## src/rtl/alu_control_block.sv

```systemverilog
// ---------------------------------------------------------------------------
// alu_control_block
//
// Purpose:
//   Translates the main-control operation class (ALUOp), the R-type funct
//   field and the instruction opcode into a 4-bit ALU operation select.
//   It also produces a jump-register indicator. Both outputs are registered,
//   so the decode of the inputs sampled at a rising edge appears one cycle
//   later.
//
// Ports:
//   clk         in   1  rising-edge clock
//   reset       in   1  synchronous active-high reset (ALUControl=ADD, JR=0)
//   ALUOp       in   2  00 R-type, 01 branch, 10 load/store, 11 I-type ALU
//   Function    in   6  R-type funct field, instruction bits [5:0]
//   Opcode      in   6  instruction opcode, bits [31:26]
//   ALUControl  out  4  registered ALU operation select
//   JRControl   out  1  registered jump-register indicator
// ---------------------------------------------------------------------------
module alu_control_block (
    input  logic       clk,
    input  logic       reset,
    input  logic [1:0] ALUOp,
    input  logic [5:0] Function,
    input  logic [5:0] Opcode,
    output logic [3:0] ALUControl,
    output logic       JRControl
);

    // ALU operation encodings
    localparam logic [3:0] ALU_AND  = 4'b0000;
    localparam logic [3:0] ALU_OR   = 4'b0001;
    localparam logic [3:0] ALU_ADD  = 4'b0010;
    localparam logic [3:0] ALU_XOR  = 4'b0011;
    localparam logic [3:0] ALU_SLL  = 4'b0100;
    localparam logic [3:0] ALU_SRL  = 4'b0101;
    localparam logic [3:0] ALU_SUB  = 4'b0110;
    localparam logic [3:0] ALU_SLT  = 4'b0111;
    localparam logic [3:0] ALU_SLTU = 4'b1000;
    localparam logic [3:0] ALU_LUI  = 4'b1001;
    localparam logic [3:0] ALU_NOR  = 4'b1100;
    localparam logic [3:0] ALU_SRA  = 4'b1101;

    logic [3:0] w_alu_control;
    logic       w_jr_control;
    logic [3:0] r_alu_control;
    logic       r_jr_control;

    // Funct decode for R-type instructions. JR (funct 8) uses the adder,
    // so anything unrecognised also falls back to ADD.
    function automatic logic [3:0] decode_funct(input logic [5:0] funct);
        logic [3:0] code;
        case (funct)
            6'd32, 6'd33: code = ALU_ADD;
            6'd34, 6'd35: code = ALU_SUB;
            6'd36:        code = ALU_AND;
            6'd37:        code = ALU_OR;
            6'd38:        code = ALU_XOR;
            6'd39:        code = ALU_NOR;
            6'd42:        code = ALU_SLT;
            6'd43:        code = ALU_SLTU;
            6'd0:         code = ALU_SLL;
            6'd2:         code = ALU_SRL;
            6'd3:         code = ALU_SRA;
            6'd8:         code = ALU_ADD;
            default:      code = ALU_ADD;
        endcase
        return code;
    endfunction

    // Opcode decode for I-type ALU instructions.
    function automatic logic [3:0] decode_opcode(input logic [5:0] opc);
        logic [3:0] code;
        case (opc)
            6'd8, 6'd9: code = ALU_ADD;
            6'd10:      code = ALU_SLT;
            6'd11:      code = ALU_SLTU;
            6'd12:      code = ALU_AND;
            6'd13:      code = ALU_OR;
            6'd14:      code = ALU_XOR;
            6'd15:      code = ALU_LUI;
            default:    code = ALU_ADD;
        endcase
        return code;
    endfunction

    always_comb begin
        w_alu_control = ALU_ADD;
        w_jr_control  = 1'b0;
        case (ALUOp)
            2'b00: begin
                w_alu_control = decode_funct(Function);
                w_jr_control  = (Function == 6'd8);
            end
            2'b01:   w_alu_control = ALU_SUB;
            2'b10:   w_alu_control = ALU_ADD;
            2'b11:   w_alu_control = decode_opcode(Opcode);
            default: w_alu_control = ALU_ADD;
        endcase
    end

    always_ff @(posedge clk) begin
        if (reset) begin
            r_alu_control <= ALU_ADD;
            r_jr_control  <= 1'b0;
        end else begin
            r_alu_control <= w_alu_control;
            r_jr_control  <= w_jr_control;
        end
    end

    assign ALUControl = r_alu_control;
    assign JRControl  = r_jr_control;

endmodule

```

## config.mk

```make
export PLATFORM = ihp-sg13g2
export DESIGN_NAME = alu_control_block
export DESIGN_NICKNAME = d
export VERILOG_FILES = /design/src/rtl/alu_control_block.sv
export SDC_FILE = /design/constraint.sdc
export NUM_CORES = 1
export LEC_CHECK = 0
export BUFFER_PORTS_ARGS = -buffer_cell sg13g2_buf_2
export CAP_MARGIN = 20
export CORE_AREA = 20 20 83 86
export CTS_CLUSTER_SIZE = 6
export DETAILED_ROUTE_END_ITERATION = 7
export DIE_AREA = 0 0 103 106
export PLACE_DENSITY = 0.38
export SYNTH_ARGS = -nofsm -noshare
export SYNTH_HDL_FRONTEND = slang
export SYNTH_SLANG_ARGS = --single-unit
```

## constraint.sdc

```tcl
create_clock -name clk -period 0.9 [get_ports clk]
set_input_delay 0.09 -clock clk [delete_from_list [all_inputs] [get_ports clk]]
set_output_delay 0.09 -clock clk [all_outputs]
set_load 0.01 [all_outputs]
```

==> flow_summary.toml, run 1 <==
[outcome]
status = "completed"

[power]
lkg_pwr_nw = 175
comb_power_share = 0.174
switching_power_mw = 0.104
p_sw_frac = 0.202
power_frac_seq = 0.583
cellPowerDensity_mw_per_mm2 = 524
power.ir.vdd_worst_uv = 762
internal_power_mw = 0.410
post-layout-total-power_mw = 0.514
power_frac_clock = 0.243

[cells_and_area]
nets = 103
share_of_layout_cells_above_drive_strength_1 = 0.291
insertedDiodeCount = 0
syn2layout_area_growth_pct = 26.1
final_layout_fill_cell_count = 284

[yosys]
netlist_area_um2 = 778
synth.ff_latch_count = 5
synth_cell_type_count = 23
post-synth-top-count-cell = "nand2_1"
yosys_warnings = 1
postSynthAreaPerCell_um2 = 13.4
dominantRegCellSynth = "dfrbpq_1"
synth_top_cell_by_area = "dfrbpq_1"
portion_of_the_post_synthesis_area_used_by_sequential_elements = 0.315
synth_cells = 58
synth.top_cell.area_share = 0.315
netlist_top_cells_count = "8 x nand2_1, 6 x o21ai_1, 5 x dfrbpq_1, 5 x nor2_1"
synth_area_leaders = "dfrbpq_1 31%, nand2_1 7.5%, o21ai_1 7.0%"

[sta]
final-hold-violation-count = 0
fin_setup_tns_ps = 0
hold_ws_ps = 135
postLayoutSetupSlackWorst_ps = 286
fanout_violations = 0
setup_viol = 0
timing.final.max_slew_violations = 0
timing.final.crit_share = 0.683
grt_setup_unrepaired = "false"
min_period_ps = 614
timing.fmax_mhz = 1630
slew_at_the_pin_closest_to_its_max_slew_limit_ps = 197
maxSlewHeadroom = 0.921

[floorplanning]
initial_core_util = 0.206
num_tap_cells = 0
num_rows = 16
die-width_um = 103
die_height_um = 106
num_io_pins = 21
die-area_mm2 = 0.0109
core_area_mm2 = 0.00377

[worst_setup_path]
worstSetupPathDepth = 5
worst-path-max-fanout = 4
setup.worst_path.end_class = "flip-flop"
timing.critical_path.required_ps = 930
timing.critical_path.slowest_stage_cell = "or4_2"
start_kind = "input pin"
cp.arrival_ps = 640
worstPathBufferInverterCount = 1
most_numerous_cell_on_the_critical_path = "nand2_1"
worst-setup-path-type = "input pin to flip-flop"
worst_path_largest_cell_delay_ps = 270
timing.critical_path.max_delay_family = "simple AND/OR/NAND/NOR gates"
worstPathCellList = "buf_2 > or4_2 > nor3_1 > nand2_1 > nand2_1"

[drt]
drtAntennaViolNets = 0
drt-metal2-wl_mm = 1.09
routed.top_layer = "Metal3"
wl_per_cell_um = 20.6
via_count = 420
vias_per_cell = 4.88
detailroute.wirelength.metal4_um = 0
drt-pass1-iter-count = 4
length_of_routed_metal3_wiring_um = 678
dr.first_iter.drc_count = 14
routed_wirelength_mm = 1.77
remaining_drc_errors = 0

[worst_hold_path]
worst_hold_path_type = "input pin to flip-flop"
hp-start = "Opcode[1]"
hold-path-cell-count = 3
hold_end = "ALUControl[3]"

[global_routing]
grt_pass1_wl_mm = 2.74
grt_antenna_before_repair = 0
overflow = 0
groute.usage.overall = 0.0238
grt_pass1_vias = 468
largest_net_degree_at_the_start_of_global_routing = 9

[placed_design]
gp_routability_congestion = 0.492
io_buffer_count = 20
dp_hpwl_mm = 1.54
post-place-ws_ps = 125

[clocking]
tritoncts.num_buffers = 3
clock_path_buffers = 2
cts.clk_slew.worst_paths_ps = 40
cts.sink_count = 5
cts-hold-fix-buffers = 0
post_cts.repair.setup_buffers = 0
cts_root_buf = "buf_2"
htree_levels = 1
cts-resized-gates = 0
cts_tree = "built"

[job]
drv_cap = 0
how the worst max path moves through the flow:
stage | start | to | slack (ps)
after CTS | ALUOp[1] | JRControl | 280
final | ALUOp[1] | ALUControl[3] | 290
after floorplan | ALUOp[1] | ALUControl[3] | 250
after detailed placement | ALUOp[1] | JRControl | 120
after global routing | ALUOp[1] | JRControl | 230
after global placement | ALUOp[1] | JRControl | 120
stage by stage:
stage / util / instance area [µm²] / cells
final: 0.260 / 982 / 86
after global routing: 0.260 / 982 / 86
after CTS: 0.260 / 982 / 86
after detailed placement: 0.251 / 949 / 82
after global placement: 0.251 / 949 / 82
after floorplan: - / 807 / 62
power groups by stage:
stage	clock (mW)	sequential (mW)	combinational, mW
after floorplan	0	0.304	0.0552
after global placement	0	0.303	0.0903
after detailed placement	0	0.303	0.0900
after CTS	0.127	0.300	0.0902
after global routing	0.137	0.300	0.101
final	0.125	0.300	0.0894
placed cells by master, fill, tap and decap left out:
| master | Yosys | routed |
|---|---|---|
| buf_1 | 0 | 3 |
| nand4_1 | 1 | 1 |
| nor2_1 | 5 | 5 |
| nor2b_1 | 1 | 1 |
| tiehi | 1 | 5 |
| buf_2 | 0 | 23 |
| or2_1 | 1 | 1 |
| nand3b_1 | 1 | 1 |
| nand2_1 | 8 | 8 |
| nand2b_1 | 4 | 4 |
| nand3_1 | 2 | 2 |
| a22oi_1 | 2 | 2 |
| dfrbpq_1 | 5 | 5 |
| nor4_2 | 1 | 1 |
| xor2_1 | 2 | 2 |
| nor4_1 | 2 | 2 |
| inv_1 | 4 | 5 |
| and4_1 | 1 | 1 |
| mux2_1 | 1 | 1 |
| o21ai_1 | 6 | 6 |
| nor3_1 | 3 | 3 |
| a21oi_1 | 3 | 3 |
| or4_2 | 1 | 1 |
area by class of cell:
type	instances	area [µm²]	share of cell area
inverter	4	21.8	0.0222
timing repair buffer	23	203	0.207
clock buffer	3	27.2	0.0277
multi-input combinational	45	443	0.451
sequential	5	245	0.250
clock inverter	1	5.44	0.00555
tie	5	36.3	0.0370
cells by family after synthesis:
logic type / share of synthesized area
xor+xnor: 0.0373
buf+inv: 0.107
compound gates: 0.133
flops: 0.315
mux: 0.0233
other cells: 0.00932
simple gates: 0.375
routing by layer:
metal / vias up / GRT usage
Metal1: 253 / -
Metal2: 167 / 0.0676
Metal3: 0 / 0.0329
Metal4: 0 / 0
Metal5: - / 0
flip-flops by register name, summed over array words and instances, names as in the netlist:
| name | count |
|---|---|
| ALUControl | 4 |
| JRControl | 1 |
Note: power is estimated with default switching activity, not from simulation.
==> inputs of run 2 (changes only) <==
==> constraint.sdc (replaced) <==
create_clock -name clk -period 0.8 [get_ports clk]
set_input_delay 0.08 -clock clk [delete_from_list [all_inputs] [get_ports clk]]
set_output_delay 0.08 -clock clk [all_outputs]
set_load 0.01 [all_outputs]
==> run 2 against run 1 <==
Against the previous run: non-clock buffer count did not move; sequential power rose by 13%; critical path depth unchanged; wire length up 3.4%; utilization did not move; combinational power rose by 14%; sequential cell count stayed put; via count is 6.0% higher; count of clock-buffer cells in the layout did not move; total power rose by 13%; sequential share of layout area unchanged; global-route usage is 0.18 points higher.
==> flow_summary.toml, run 2 (synthesis gave the netlist of run 1 again) <==
[clocking]
cts_tree = "built"
clock_path_buffers = 2
cts.clk_slew.worst_paths_ps = 40
htree_levels = 1
cts-resized-gates = 0
post_cts.repair.setup_buffers = 0
cts_root_buf = "buf_2"
tritoncts.num_buffers = 3
cts.sink_count = 5
cts-hold-fix-buffers = 0

[drt]
dr.first_iter.drc_count = 32
remaining_drc_errors = 0
routed_wirelength_mm = 1.83
drt-pass1-iter-count = 2
via_count = 445
drtAntennaViolNets = 0
vias_per_cell = 5.17
wl_per_cell_um = 21.3

[worst_setup_path]
start_kind = "input pin"
worst_path_largest_cell_delay_ps = 280
worstSetupStartpoint = "ALUOp[1]"
timing.critical_path.max_delay_family = "simple AND/OR/NAND/NOR gates"
setup.worst_path.end_class = "flip-flop"
worstPathBufferInverterCount = 1
timing.critical_path.slowest_stage_cell = "or4_2"
timing.critical_path.required_ps = 830
worst-setup-path-type = "input pin to flip-flop"
cp.arrival_ps = 640
worstPathCellList = "buf_2 > or4_2 > nor3_1 > nand2_1 > nand2_1"
worst-path-max-fanout = 4
most_numerous_cell_on_the_critical_path = "nand2_1"

[cells_and_area]
insertedDiodeCount = 0
commonest_cells_after_routing_fill_and_taps_aside = "23 x buf_2, 8 x nand2_1, 6 x o21ai_1"
nets = 103
syn2layout_area_growth_pct = 26.1
fin_area_um2 = 982
share_of_layout_cells_above_drive_strength_1 = 0.291
largest_reg_flops = 4
layout.cells.most_common = "buf_2"

[sta]
fanout_violations = 0
timing.fmax_mhz = 1640
final-hold-violation-count = 0
timing.final.crit_share = 0.764
setup_viol = 0
slew_at_the_pin_closest_to_its_max_slew_limit_ps = 197
timing.final.max_slew_violations = 0
fin_setup_tns_ps = 0
grt_setup_unrepaired = "false"
maxSlewHeadroom = 0.922
min_period_ps = 611

[global_routing]
grt_pass1_wl_mm = 2.94
largest_net_degree_at_the_start_of_global_routing = 9
grt_antenna_before_repair = 0
overflow = 0
groute.usage.overall = 0.0256
grt_pass1_vias = 480

[floorplanning]
initial_core_util = 0.206
num_tap_cells = 0
die-width_um = 103
die-area_mm2 = 0.0109
num_io_pins = 21
die_height_um = 106
num_rows = 16
core_area_mm2 = 0.00377

[outcome]
status = "completed"

[placed_design]
dp_hpwl_mm = 1.55
io_buffer_count = 20
dpl-instance-area_um2 = 949
gp_routability_congestion = 0.492

[worst_hold_path]
hp-start = "Opcode[1]"
worst_hold_path_type = "input pin to flip-flop"

[power]
lkg_pwr_nw = 174
power.ir.vdd_worst_uv = 524
cellPowerDensity_mw_per_mm2 = 591

[job]
drv_cap = 0
-- run 2: cell counts in the layout (fill, tap and decap cells not counted) --
No cell type changed its count.
-- run 2: power breakdown --
| group | internal, mW | switching [mW] |
|---|---|---|
| sequential | 0.337 | 0.000640 |
| combinational | 0.0475 | 0.0548 |
| clock | 0.0772 | 0.0627 |
-- run 2: path summary, 6_finish.rpt --
| kind | endpoint | slack (ps) | cells after the start |
|---|---|---|---|
| hold / removal | ALUControl[3] | 120 | 3 |
| setup / recovery | ALUControl[3] | 190 | 5 |
-- run 2: tightest hold or removal path, cell delays in order --
cell and delay [ps]:
buf_2 70, nand3_1 40, nand2_1 40
-- run 2: per-stage QoR --
step	hold slack (ps)	power, mW	util	setup WS (ps)	cells
6_report	121	0.580	0.260	189	86
5_1_grt	132	0.614	0.260	158	86
4_1_cts	122	0.583	0.260	188	86
3_3_place_gp	274	0.443	0.251	38.2	82
2_1_floorplan	140	0.404	-	163	62
3_5_place_dp	274	0.443	0.251	38.2	82
-- run 2: final cells by class --
cell class	instances	area, µm²
Inverter	4	21.8
Timing Repair Buffer	23	203
Multi-Input combinational cell	45	443
Sequential cell	5	245
Clock inverter	1	5.44
Clock buffer	3	27.2
Tie cell	5	36.3
Fill cell	287	2790
-- run 2: layer usage --
metal | vias to the layer above | wire length, µm | GRT usage
Metal1 | 254 | - | -
Metal2 | 191 | 1080 | 0.0722
Metal3 | 0 | 754 | 0.0359
Metal4 | 0 | 0 | 0
Metal5 | - | 0 | 0
